`config.mk`:
```
export PLATFORM = asap7
export DESIGN_NAME = transconv_tile_scheduler
export DESIGN_NICKNAME = d
export VERILOG_FILES = /design/src/rtl/transconv_tile_scheduler.sv
export SDC_FILE = /design/constraint.sdc
export NUM_CORES = 1
export LEC_CHECK = 0
export BUFFER_PORTS_ARGS = -buffer_cell BUFx2_ASAP7_75t_R
export CAP_MARGIN = 10
export CORE_UTILIZATION = 62
export CORNER = TC
export DETAILED_ROUTE_END_ITERATION = 12
export PLACE_DENSITY = 0.87
export SLEW_MARGIN = 0
export SYNTH_ARGS = -nofsm -noshare
export SYNTH_HDL_FRONTEND = slang
export SYNTH_SLANG_ARGS = --single-unit
export TNS_END_PERCENT = 1
```
`constraint.sdc`:
```
# times in ps, capacitances in fF
create_clock -name clk -period 550 [get_ports clk]
set_input_delay 0 -clock clk [delete_from_list [all_inputs] [get_ports clk]]
set_output_delay 0 -clock clk [all_outputs]
set_load 1 [all_outputs]
```
`src/rtl/transconv_tile_scheduler.sv`:
```
// Tile scheduler for the transpose-convolution input path: splits a layer into
// Dimension-wide tiles, launches the microsequencer per tile and reports progress.
module transconv_tile_scheduler #(
    parameter int Dimension = 16,
    parameter int TIMEOUT   = 4095
) (
    input  logic        clk,
    input  logic        rst,
    input  logic        start,
    input  logic        abort,
    input  logic [1:0]  stride,
    input  logic [2:0]  padding,
    input  logic [4:0]  kernel_size,
    input  logic [9:0]  temporal_length,
    input  logic        drain_ready,
    input  logic        seq_done,
    output logic        seq_en,
    output logic        seq_restart,
    output logic [1:0]  cfg_stride,
    output logic [2:0]  cfg_padding,
    output logic [4:0]  cfg_kernel_size,
    output logic [9:0]  cfg_temporal_length,
    output logic [6:0]  tile_idx,
    output logic [11:0] tile_base_addr,
    output logic        tile_done,
    output logic        busy,
    output logic        all_done,
    output logic        err
);

    localparam int SHIFT = $clog2(Dimension);
    localparam int WD_W  = $clog2(TIMEOUT + 1);

    typedef enum logic [2:0] {
        IDLE,
        SETUP,
        LAUNCH,
        ARM,
        RUN,
        TILE_END,
        FINISH,
        ERR
    } state_t;

    state_t          state;
    logic            primed;
    logic            abort_seen;
    logic [6:0]      n_tiles;
    logic [WD_W-1:0] wdog;

    logic [1:0]      stride_val;
    logic [10:0]     len_round;
    logic [10:0]     tiles_calc;
    logic [11:0]     tile_step;

    assign stride_val = (cfg_stride == 2'd0) ? 2'd1 : cfg_stride;
    assign len_round  = {1'b0, cfg_temporal_length} + 11'(Dimension - 1);
    assign tiles_calc = len_round >> SHIFT;
    // Base address advances by one tile step instead of multiplying tile_idx.
    assign tile_step  = 12'(Dimension) * {10'd0, stride_val};

    always_ff @(posedge clk or negedge rst) begin
        if (!rst) begin
            state               <= IDLE;
            primed              <= 1'b0;
            abort_seen          <= 1'b0;
            n_tiles             <= '0;
            wdog                <= '0;
            seq_en              <= 1'b0;
            seq_restart         <= 1'b0;
            cfg_stride          <= '0;
            cfg_padding         <= '0;
            cfg_kernel_size     <= '0;
            cfg_temporal_length <= '0;
            tile_idx            <= '0;
            tile_base_addr      <= '0;
            tile_done           <= 1'b0;
            busy                <= 1'b0;
            all_done            <= 1'b0;
            err                 <= 1'b0;
        end else begin
            seq_en      <= 1'b0;
            seq_restart <= 1'b0;
            tile_done   <= 1'b0;
            all_done    <= 1'b0;

            if (state != IDLE && state != ERR && abort) begin
                abort_seen <= 1'b1;
            end

            case (state)
                IDLE: begin
                    abort_seen <= 1'b0;
                    if (start) begin
                        cfg_stride          <= stride;
                        cfg_padding         <= padding;
                        cfg_kernel_size     <= kernel_size;
                        cfg_temporal_length <= temporal_length;
                        busy                <= 1'b1;
                        state               <= SETUP;
                    end
                end

                SETUP: begin
                    n_tiles        <= 7'(tiles_calc);
                    tile_idx       <= '0;
                    tile_base_addr <= '0;
                    state          <= (tiles_calc == 11'd0) ? FINISH : LAUNCH;
                end

                LAUNCH: begin
                    if (abort || abort_seen) begin
                        busy  <= 1'b0;
                        state <= IDLE;
                    end else if (drain_ready) begin
                        if (primed) begin
                            seq_restart <= 1'b1;
                        end else begin
                            seq_en <= 1'b1;
                        end
                        primed <= 1'b1;
                        wdog   <= '0;
                        state  <= ARM;
                    end
                end

                // ARM skips the done level left over from the previous tile.
                ARM: begin
                    if (wdog == WD_W'(TIMEOUT)) begin
                        err   <= 1'b1;
                        state <= ERR;
                    end else begin
                        wdog <= wdog + WD_W'(1);
                        if (!seq_done) begin
                            state <= RUN;
                        end
                    end
                end

                RUN: begin
                    if (wdog == WD_W'(TIMEOUT)) begin
                        err   <= 1'b1;
                        state <= ERR;
                    end else begin
                        wdog <= wdog + WD_W'(1);
                        if (seq_done) begin
                            tile_done <= 1'b1;
                            state     <= TILE_END;
                        end
                    end
                end

                TILE_END: begin
                    if (abort || abort_seen) begin
                        busy  <= 1'b0;
                        state <= IDLE;
                    end else if (tile_idx == n_tiles - 7'd1) begin
                        state <= FINISH;
                    end else begin
                        tile_idx       <= tile_idx + 7'd1;
                        tile_base_addr <= tile_base_addr + tile_step;
                        state          <= LAUNCH;
                    end
                end

                FINISH: begin
                    all_done <= 1'b1;
                    busy     <= 1'b0;
                    state    <= IDLE;
                end

                ERR: begin
                    err <= 1'b1;
                end

                default: begin
                    busy  <= 1'b0;
                    state <= IDLE;
                end
            endcase
        end
    end

endmodule

```
`asap7_excerpts/config.mk`:
```
# Excerpt of asap7/config.mk
# A value set with ?= is a default, which the design's own settings replace.
export DONT_USE_CELLS          = *x1p*_ASAP7* *xp*_ASAP7*
export DONT_USE_CELLS          += SDF* ICG*
export IO_PLACER_H             ?= M4
export IO_PLACER_V             ?= M5
export PLACE_DENSITY ?= 0.60
export MIN_ROUTING_LAYER       ?= M2
export MIN_CLK_ROUTING_LAYER   ?= M4
export MAX_ROUTING_LAYER       ?= M7
```
`asap7_excerpts/tech.lef`:
```
# Excerpt of asap7/lef/asap7_tech_1x_201209.lef
LAYER M2
  TYPE ROUTING ;
  DIRECTION HORIZONTAL ;
  WIDTH 0.018 ;
  PITCH 0.045 0.036 ;
END M2
LAYER M3
  TYPE ROUTING ;
  DIRECTION VERTICAL ;
  PITCH 0.036 ;
  WIDTH 0.018 ;
END M3
LAYER M4
  TYPE ROUTING ;
  DIRECTION HORIZONTAL ;
  PITCH 0.048 ;
  WIDTH 0.024 ;
END M4
LAYER M5
  TYPE ROUTING ;
  DIRECTION VERTICAL ;
  PITCH 0.048 ;
  WIDTH 0.024 ;
END M5
LAYER M6
  TYPE ROUTING ;
  DIRECTION HORIZONTAL ;
  PITCH 0.064 ;
  WIDTH 0.032 ;
END M6
LAYER M7
  TYPE ROUTING ;
  DIRECTION VERTICAL ;
  PITCH 0.064 ;
  WIDTH 0.032 ;
  TYPE ROUTING ;
  DIRECTION VERTICAL ;
END M7
# Excerpt of asap7/lef/asap7sc7p5t_28_R_1x_220121a.lef
SITE asap7sc7p5t
  CLASS CORE ;
  SIZE 0.054 BY 0.270 ;
END asap7sc7p5t
```
`asap7_excerpts/setRC.tcl`:
```
# Excerpt of asap7/setRC.tcl
# kohm/um and fF/um, for estimates until the routed wires are extracted.
set_layer_rc -layer M2 -resistance 4.62311E-02 -capacitance 1.84542E-01
set_layer_rc -layer M3 -resistance 3.63251E-02 -capacitance 1.53955E-01
set_layer_rc -layer M4 -resistance 2.03083E-02 -capacitance 1.89434E-01
set_layer_rc -layer M5 -resistance 1.93005E-02 -capacitance 1.71593E-01
set_layer_rc -layer M6 -resistance 1.18619E-02 -capacitance 1.76146E-01
set_layer_rc -layer M7 -resistance 1.25311E-02 -capacitance 1.47030E-01
set_wire_rc -signal -resistance 3.23151E-02 -capacitance 1.73323E-01
set_wire_rc -clock -resistance 5.13971E-02 -capacitance 1.44549E-01
```
`asap7_excerpts/cells.lib`:
```
/* Excerpt of the cell library that the flow read, with its values unchanged. It holds, for a
   selection of cell families, the type with the most instances after synthesis. Some cells of the
   worst setup path after layout are included. Delay tables are given for some arcs of that path.
   Where several tables fit an arc's edges, the slowest sets its delay; tables that set no delay on
   this path are left out. The other tables are samples, cut to their first index points. Units and
   nominal conditions, the same in each file, are given once. Everything else is left out. */
/* asap7/lib/NLDM/asap7sc7p5t_AO_RVT_TT_nldm_211120.lib.gz */
library (asap7sc7p5t_AO_RVT_TT_nldm_211120) {
  delay_model : table_lookup;
  capacitive_load_unit (1,ff);
  leakage_power_unit : "1pW";
  time_unit : "1ps";
  voltage_unit : "1V";
  nom_temperature : 25;
  nom_voltage : 0.7;
  operating_conditions (PVT_0P7V_25C) {
    process : 1;
    temperature : 25;
    voltage : 0.7;
  }
  lu_table_template (delay_template_7x7_x1) {
    variable_1 : input_net_transition;
    variable_2 : total_output_net_capacitance;
  }
  cell (AO21x1_ASAP7_75t_R) {
    area : 0.08748;
    leakage_power () {
      value : 121.333;
    }
    pin (Y) {
      direction : output;
      function : "(A1 * A2) + (B)";
    }
    pin (A1) {
      direction : input;
      capacitance : 0.556025;
    }
    pin (A2) {
      direction : input;
      capacitance : 0.57002;
    }
    pin (B) {
      direction : input;
      capacitance : 0.570737;
    }
  }
  cell (AO32x1_ASAP7_75t_R) {
    area : 0.11664;
    pin (Y) {
      direction : output;
      function : "(A1 * A2 * A3) + (B1 * B2)";
      timing () {
        related_pin : "B1";
        timing_sense : positive_unate;
        timing_type : combinational;
        when : "(A1 * A2 * !A3 * B2)";
        cell_rise (delay_template_7x7_x1) {
          index_1 ("5, 10, 20, 40, 80, 160, 320");
          index_2 ("0.72, 1.44, 2.88, 5.76, 11.52, 23.04, 46.08");
          values ( \
            "22.8149, 26.7738, 33.4418, 45.3879, 68.2993, 113.722, 204.447", \
            "24.3975, 28.3548, 35.023, 46.9816, 69.9003, 115.316, 206.045", \
            "27.4928, 31.416, 38.1013, 50.0674, 72.9911, 118.434, 209.165", \
            "33.0769, 37.0781, 43.7982, 55.8024, 78.7495, 124.196, 214.93", \
            "40.7469, 44.8893, 51.7971, 64.0527, 87.1666, 132.56, 223.269", \
            "51.1374, 55.6037, 62.7377, 75.0763, 98.302, 144.04, 234.783", \
            "64.6468, 69.7932, 77.6064, 90.3568, 113.556, 159.222, 250.264" \
          );
        }
      }
    }
    pin (A1) {
      direction : input;
      capacitance : 0.502399;
    }
    pin (A2) {
      direction : input;
      capacitance : 0.416872;
    }
    pin (A3) {
      direction : input;
      capacitance : 0.465327;
    }
    pin (B1) {
      direction : input;
      capacitance : 0.443051;
    }
    pin (B2) {
      direction : input;
      capacitance : 0.401133;
    }
  }
}
/* asap7/lib/NLDM/asap7sc7p5t_INVBUF_RVT_TT_nldm_220122.lib.gz */
library (asap7sc7p5t_INVBUF_RVT_TT_nldm_211120) {
  cell (INVx1_ASAP7_75t_R) {
    area : 0.04374;
    leakage_power () {
      value : 51.1588;
    }
    pin (Y) {
      direction : output;
      function : "!A";
    }
    pin (A) {
      direction : input;
      capacitance : 0.619928;
    }
  }
}
/* asap7/lib/NLDM/asap7sc7p5t_SEQ_RVT_TT_nldm_220123.lib */
library (asap7sc7p5t_SEQ_RVT_TT_nldm_220123) {
  power_lut_template (passive_power_template_7x1) {
    variable_1 : input_transition_time;
  }
  cell (DFFASRHQNx1_ASAP7_75t_R) {
    area : 0.37908;
    leakage_power () {
      value : 288.555;
    }
    pin (QN) {
      direction : output;
      function : "IQN";
    }
    pin (CLK) {
      direction : input;
      capacitance : 0.462899;
      internal_power () {
        when : "(!D * !RESETN * !SETN * !QN)";
        rise_power (passive_power_template_7x1) {
          index_1 ("5, 10, 20");
          values ( \
            "0.267014, 0.264108, 0.259228" \
          );
        }
      }
    }
    pin (D) {
      direction : input;
      capacitance : 0.561679;
    }
    pin (RESETN) {
      direction : input;
      capacitance : 0.73979;
    }
    pin (SETN) {
      direction : input;
      capacitance : 1.07945;
    }
    ff (IQN,IQNN) {
      clear : "!SETN";
      clocked_on : "CLK";
      next_state : "!D";
      preset : "!RESETN";
    }
  }
}
/* asap7/lib/NLDM/asap7sc7p5t_SIMPLE_RVT_TT_nldm_211120.lib.gz */
library (asap7sc7p5t_SIMPLE_RVT_TT_nldm_211120) {
  lu_table_template (delay_template_7x7_x1) {
    variable_1 : input_net_transition;
    variable_2 : total_output_net_capacitance;
  }
  cell (AND2x2_ASAP7_75t_R) {
    area : 0.08748;
    pin (Y) {
      direction : output;
      function : "(A * B)";
      timing () {
        related_pin : "B";
        timing_sense : positive_unate;
        timing_type : combinational;
        cell_rise (delay_template_7x7_x1) {
          index_1 ("5, 10, 20, 40, 80, 160, 320");
          index_2 ("1.44, 2.88, 5.76, 11.52, 23.04, 46.08, 92.16");
          values ( \
            "19.3874, 22.9997, 29.2926, 41.028, 63.9819, 109.645, 200.823", \
            "21.042, 24.6474, 30.9179, 42.684, 65.5665, 111.298, 202.421", \
            "24.0901, 27.6689, 33.958, 45.7099, 68.6626, 114.338, 205.529", \
            "29.1856, 32.8519, 39.2134, 50.9233, 73.883, 119.549, 210.757", \
            "35.9253, 39.6315, 46.0417, 57.8838, 80.9535, 126.654, 217.862", \
            "44.7857, 48.6958, 55.1477, 66.9493, 90.0904, 136.087, 227.247", \
            "55.5272, 59.9823, 66.7524, 78.5316, 101.355, 147.208, 238.648" \
          );
        }
      }
    }
    pin (A) {
      direction : input;
      capacitance : 0.483326;
    }
    pin (B) {
      direction : input;
      capacitance : 0.526322;
    }
  }
  cell (OR4x1_ASAP7_75t_R) {
    area : 0.10206;
    pin (Y) {
      direction : output;
      function : "(A) + (B) + (C) + (D)";
      timing () {
        related_pin : "C";
        timing_sense : positive_unate;
        timing_type : combinational;
        cell_fall (delay_template_7x7_x1) {
          index_1 ("5, 10, 20, 40, 80, 160, 320");
          index_2 ("0.72, 1.44, 2.88, 5.76, 11.52, 23.04, 46.08");
          values ( \
            "35.9731, 40.037, 46.6531, 57.6871, 77.3839, 115.103, 189.812", \
            "37.0221, 41.0928, 47.6996, 58.7343, 78.4318, 116.153, 190.878", \
            "39.0437, 43.1296, 49.7185, 60.7637, 80.4681, 118.192, 192.902", \
            "42.902, 46.9748, 53.553, 64.5761, 84.3151, 121.999, 196.723", \
            "48.9047, 53.1594, 59.9944, 71.2785, 91.1183, 128.847, 203.599", \
            "57.799, 62.252, 69.3914, 80.9664, 101.113, 139.253, 214.079", \
            "72.4638, 77.395, 85.0351, 97.0847, 117.632, 155.857, 231.049" \
          );
        }
      }
    }
    pin (A) {
      direction : input;
      capacitance : 0.596175;
    }
    pin (B) {
      direction : input;
      capacitance : 0.551855;
    }
    pin (C) {
      direction : input;
      capacitance : 0.547777;
    }
    pin (D) {
      direction : input;
      capacitance : 0.567232;
    }
  }
}
```
# ---- Word level (Yosys, flattened, before mapping)
# Index checks and enable logic that the tools add are counted.
dict set report totals {
  ff_bits 69
  input_bits 26
  out_inout_bits 45
  word_cells 107
}
dict set report op_classes {
  n_addsub 5
  eq_ne 21
  n_mux 41
  bitwise_logic 1
  reduce_logical 22
}
# operator n
set op_table {}
lappend op_table {{$mux 12} 5}
lappend op_table {{$pmux 12 s2} 2}
lappend op_table {{$mux 3} 10}
lappend op_table {{$pmux 3 s7} 1}
lappend op_table {{$mux 1} 17}
lappend op_table {{$mux 7} 2}
lappend op_table {{$pmux 7 s2} 1}
lappend op_table {{$add 12x1->12 const B} 1}
lappend op_table {{$add 12x6->12} 1}
lappend op_table {{$eq 12x12->1 const B} 1}
lappend op_table {{$eq 3x3->1 const B} 4}
lappend op_table {{$ne 2x2->1 const B} 6}
lappend op_table {{$ne 3x3->1 const B} 4}
lappend op_table {{$add 10x4->11 const B} 1}
lappend op_table {{$logic_not 11->1} 1}
lappend op_table {{$reduce_and 3->1} 3}
lappend op_table {{$reduce_bool 2->1} 4}
lappend op_table {{$add 7x1->7 const B} 1}
lappend op_table {{$eq 7x7->1} 1}
lappend op_table {{$reduce_bool 7->1} 1}
lappend op_table {{$sub 7x1->7 const B} 1}
lappend op_table {{$eq 3x2->1 const B} 2}
lappend op_table {{$reduce_bool 3->1} 2}
lappend op_table {{$reduce_and 5->1} 1}
lappend op_table {{13 further kinds} 17}

# ---- Logic depth before layout (Yosys ltp)
dict set report depth {
  ltp_word 6
  ltp_mapped 9
  depth_no_buf 9
}

# ---- Worst setup path before layout
# OpenSTA, ideal clock, no wires.
dict set report synth_path {
  kind {flip-flop to flip-flop}
  from {reg cfg_stride[1]}
  to {reg tile_base_addr[11]}
  setup_time_ps 8.7
  arrival_time_ps 328.3
  required_time_ps 541.3
  setup_slack_ps 213.1
  path_stages_with_launch 10
  path_buffers 0
  synth_period_minus_slack_ps 336.9
  cell_sequence {DFFASRHQNx1 INVx1 AO21x1 FAx1 INVx1 OR3x1 OR2x2 OR4x1 OR2x2 AO221x1}
}
dict set report synth_via {
  elab_chain_len 6
}
# element line
set synth_rtl {}
lappend synth_rtl {{start, declared} 19} ;# output logic [1:0] cfg_stride,
lappend synth_rtl {{start signal, assigned} 95} ;# cfg_stride <= stride;
lappend synth_rtl {{$logic_not 2->1} 56} ;# assign stride_val = (cfg_stride == 2'd0) ? 2'd1 : cfg_stride;
lappend synth_rtl {{$mux 2 (*)} 56}
lappend synth_rtl {{$add 12x6->12 (*)} 161} ;# tile_base_addr <= tile_base_addr + tile_step;
lappend synth_rtl {{$mux 12 (*)} 157} ;# end else if (tile_idx == n_tiles - 7'd1) begin
lappend synth_rtl {{$mux 12 (*)} 154} ;# if (abort || abort_seen) begin
lappend synth_rtl {{$pmux 12 s2 (*)} 91} ;# case (state)
lappend synth_rtl {{end signal, assigned} 161}
lappend synth_rtl {{end, declared} 24} ;# output logic [11:0] tile_base_addr,
# Mark *: on every way between the ends. The rest lies on a longest branch, timed or not. The select of a mux whose other input is x is not followed.
# A chain may end at the register's enable or synchronous reset.

# ---- Worst setup path in the final report
dict set report layout_path {
  from {reg wdog[0]}
  to {reg wdog[4]}
}
dict set report layout_via {
  elab_chain_len 3
  elab_cells_between_ends 6
  cone_classes {1 x add/sub; 2 x eq/ne; 2 x mux; 1 x reduce/logical}
}
# element line
set layout_rtl {}
lappend layout_rtl {{start, declared} 49} ;# logic [WD_W-1:0] wdog;
lappend layout_rtl {{start signal, assigned} 133} ;# wdog <= wdog + WD_W'(1);
lappend layout_rtl {{start signal, assigned} 145} ;# wdog <= wdog + WD_W'(1);
lappend layout_rtl {{$add 12x1->12 / $eq 12x12->1 (equally long branches)} --}
lappend layout_rtl {{$mux 12 / $ne 2x2->1 (equally long branches)} --}
lappend layout_rtl {{$pmux 12 s2 / $reduce_and 4->1 (equally long branches)} --}
# Several ways; a longest one is shown, not always the timed one. The select of a mux whose other input is x is not followed.

# ---- The excerpt's cells in the synthesized netlist
# cell_type n total_area_um2
set synth_cell_usage {}
lappend synth_cell_usage {DFFASRHQNx1 65 24.640}
lappend synth_cell_usage {INVx1 63 2.756}
lappend synth_cell_usage {AO21x1 47 4.112}
lappend synth_cell_usage {AND2x2 18 1.575}
lappend synth_cell_usage {AO32x1 11 1.283}
lappend synth_cell_usage {OR4x1 11 1.123}
lappend synth_cell_usage {{other types (36)} 202 20.995}
lappend synth_cell_usage {total 417 56.483}

# ---- Slew, load and delay along the final worst setup path
# With extracted wires. A load is pins plus wire; the timer also models wire resistance, so a delay can differ from the table's value at that load.
dict set report layout_path_start {
  kind {flip-flop to flip-flop}
  launch_clock_arrival_ps 64.1
}
# cell_type arc edge_in_out wire_delay_in_ps in_slew_ps output_load_fF cell_delay_ps t_out_ps
set layout_arcs {}
lappend layout_arcs {DFFASRHQNx1 {CLK -> QN} {rise -> fall} 0.0 36.2 6.76 93.9 158.0}
lappend layout_arcs {OR3x2 {A -> Y} {fall -> fall} 0.2 64.8 4.78 57.0 215.3}
lappend layout_arcs {OR4x1 {C -> Y} {fall -> fall} 0.5 28.4 4.36 56.7 272.6}
lappend layout_arcs {OAI22x1 {A1 -> Y} {fall -> rise} 0.6 41.3 10.70 58.4 331.5}
lappend layout_arcs {AND2x2 {B -> Y} {rise -> rise} 1.6 108.8 3.64 44.5 377.5}
lappend layout_arcs {AO21x1 {B -> Y} {rise -> rise} 0.2 23.6 0.62 18.8 396.5}
lappend layout_arcs {AO32x1 {B1 -> Y} {rise -> rise} 0.1 10.0 0.60 23.7 420.3}
dict set report layout_path_end {
  arrival_time_ps 420.3
  required_time_ps 596.9
  setup_slack_ps 176.6
}

==> key figures <==
Run status
  • Status: finished clean

Worst setup path
  • Crit end category: flip-flop
  • R2R setup slack: between 150 and 200 ps
  • RR Endpoint: wdog[4]
  • Worst Path Arrival: 420 ps
  • WP data required: between 500 and 600 ps
  • Crit start category: flip-flop
  • CP max FO: 12
  • Kind of critical path: reg2reg
  • Origin of the critical flop-to-flop path: wdog[0]
  • Reg2reg path depth: 6

Hold path
  • WHS Endpoint: cfg_stride[1]
  • Hold_sp: stride[1]
  • Hold Crit Class: in2reg
  • Cell depth of the worst hold path: 5

STA
  • Max Clk Rate: 2680 MHz
  • Final Critical Period: between 300 and 400 ps
  • Max Slew Vio Count: 0
  • Slew @ Worst Pin: 190 ps
  • Tcrit/Tclk final: 0.679
  • Hold Violations, Final: 0
  • Setup TNS: 0 ps
  • Final setup viols: 0
  • Slew margin rel.: 0.407
  • Post-route setup slack: about 180 ps
  • Hold_ws: about 1.1 ps
  • Worst Skew: ~8.4 ps
  • RSZ-0062 raised after global routing: false

Clock network
  • CTS tree: built
  • H-tree depth: 3
  • Clock slew at reported path FFs: about 39 ps
  • Clock Latency Late Sink: about 68 ps
  • CTS buffer count: 9
  • Setup Buffers After CTS: 0
  • CTS Root Cell: BUFx2
  • CTS sink cnt: 65
  • Clock tree buffer depth: 2

Power
  • Total power draw: roughly 0.21 mW
  • Power Dens Cells: between 2000 and 3000 nW/um^2
  • LEAKAGE: ~64 nW
  • Max rail drop VDD: about 0.0013 V

Die
  • Die footprint: 133 sq um
  • Core ar.: approximately 90 sq um
  • # IOs: 71
  • FP Rows: 35
  • Die Y: 11.5 microns
  • Initial Util: 0.629
  • Die X-Extent: around 12 microns

Logic synthesis
  • Cell count after synthesis: 417
  • Predominant post-synthesis flop cell: DFFASRHQNx1
  • Seq/Total Area, Yosys: 0.436
  • Yosys top cell area share: 0.436
  • Synth area leader: DFFASRHQNx1
  • Synth Warn #: 1
  • Top cells by area, synth: DFFASRHQNx1, AO21x1, NOR2x1
  • Post-Syn Area: between 50 and 60 sq um
  • Yosys reg bits: 65
  • Synth cell types: 42
  • Async set-reset flop share out of synthesis: 1.00
  • Mean Syn Cell Area: 0.135 sq um

Route
  • DRC: 0
  • Detail Route Antenna Nets: 0
  • DRT iter0 DRCs: roughly 130
  • Routed WL: 1.41 mm
  • Via count: 4922
  • Average routed wire per standard cell: about 2 microns
  • Vias/cell: a little under 7
  • Pre-antenna DRT Iters: 5

Cells and area
  • Most common cell after layout, fill and taps aside: BUFx2
  • Ratio of cells with drive above 1 in the final layout: 0.385
  • Layout area overhead: 30.0%
  • ANT cells: 0
  • Most frequent cells in the layout: BUFx2, DFFASRHQNx1, TIEHIx1
  • Final nets: 668

Place
  • Buffers on Ports: 66
  • Pre-CTS setup slack: between 150 and 200 ps
  • Placer congestion estimate: ~0.57
  • Detailed placement HPWL: between 800 and 900 microns

Global routing
  • Global route overflow: 0
  • Largest net degree at the start of global routing: between 50 and 60
  • GR Util All Layers: 0.126
  • Global-route wire length before repair: 2.20 mm
  • Vias in the first global route: ~4.6k

Job
  • Total of max-cap violations: 0
[synth_stat cells, drive strengths merged (11+ instances only)]
library cell,number
NAND2,16
BUF,19
AND2,18
DFFASRHQN,65
OR2,13
AO21,49
NOR2,40
OR4,11
OR3,22
AND4,11
AO32,11
AND3,14
INV,64
OA21,12
[kinds of logic (layout without fill, tap and decap cells)]
group           Yosys count  in the layout  synth area share
fa+ha+maj                 1              1           0.00361
xor+xnor                 12             12            0.0343
compound gates           99             99             0.185
other cells               2             69           0.00155
simple gates            155            155             0.262
flops                    65             65             0.436
buf+inv                  83            245            0.0777
[through the flow]
stage	instances	util	instance area, sq um
3_3_place_gp	602	0.721	64.8
5_1_grt	716	0.817	73.4
2_1_floorplan	484	-	59.4
4_1_cts	710	0.813	73.0
6_report	716	0.817	73.4
3_5_place_dp	602	0.721	64.8
[area by class of cell]
| cell class | instances | area [sq um] |
|---|---|---|
| Multi-Input combinational cell | 267 | 27.4 |
| Sequential cell | 65 | 24.6 |
| Fill cell | 367 | 16.4 |
| Timing Repair Buffer | 165 | 12.0 |
| Tie cell | 69 | 3.02 |
| Inverter | 64 | 2.81 |
| Tap cell | 70 | 2.04 |
| Clock buffer | 11 | 1.04 |
| Clock inverter | 5 | 0.452 |
[power by group]
part	switching (mW)	internal (mW)
Sequential	0	0.0930
Clock	0.0584	0.0350
Combinational	0.0110	0.00967
[worst max-delay path, stage by stage (launching register included)]
cell,delay (ps)
DFFASRHQNx1,94
OR3x2,57
OR4x1,57
OAI22x1,58
AND2x2,44
AO21x1,19
AO32x1,24
[metal layers]
metal,vias up,track usage,wire length [microns]
M1,1783,-,-
M2,2555,0.251,391
M3,504,0.280,766
M4,80,0.0309,185
M5,0,0.0533,70
M6,0,0,0
M7,-,0,0
[registers in the layout (all words and copies together) (netlist names), 2 cells and up]
signal,count
state,3
cfg_temporal_length,10
cfg_padding,3
n_tiles,7
cfg_kernel_size,5
tile_idx,7
wdog,12
cfg_stride,2
tile_base_addr,8
[worst max path at each step]
stage	startpoint	to	cells past startpoint
2_1_floorplan	cfg_stride[1]	tile_base_addr[11]	9
3_3_place_gp	wdog[0]	wdog[4]	6
3_5_place_dp	state[2]	n_tiles[6]	4
4_1_cts	wdog[0]	wdog[4]	6
5_1_grt	wdog[0]	wdog[4]	6
6_report	wdog[0]	wdog[4]	6
[timing repair]
item,in CTS,in global routing
hold endpoints to repair,39,6
gates resized for setup,0,0
hold buffers,92,6
(Power assumes the default switching activity.)
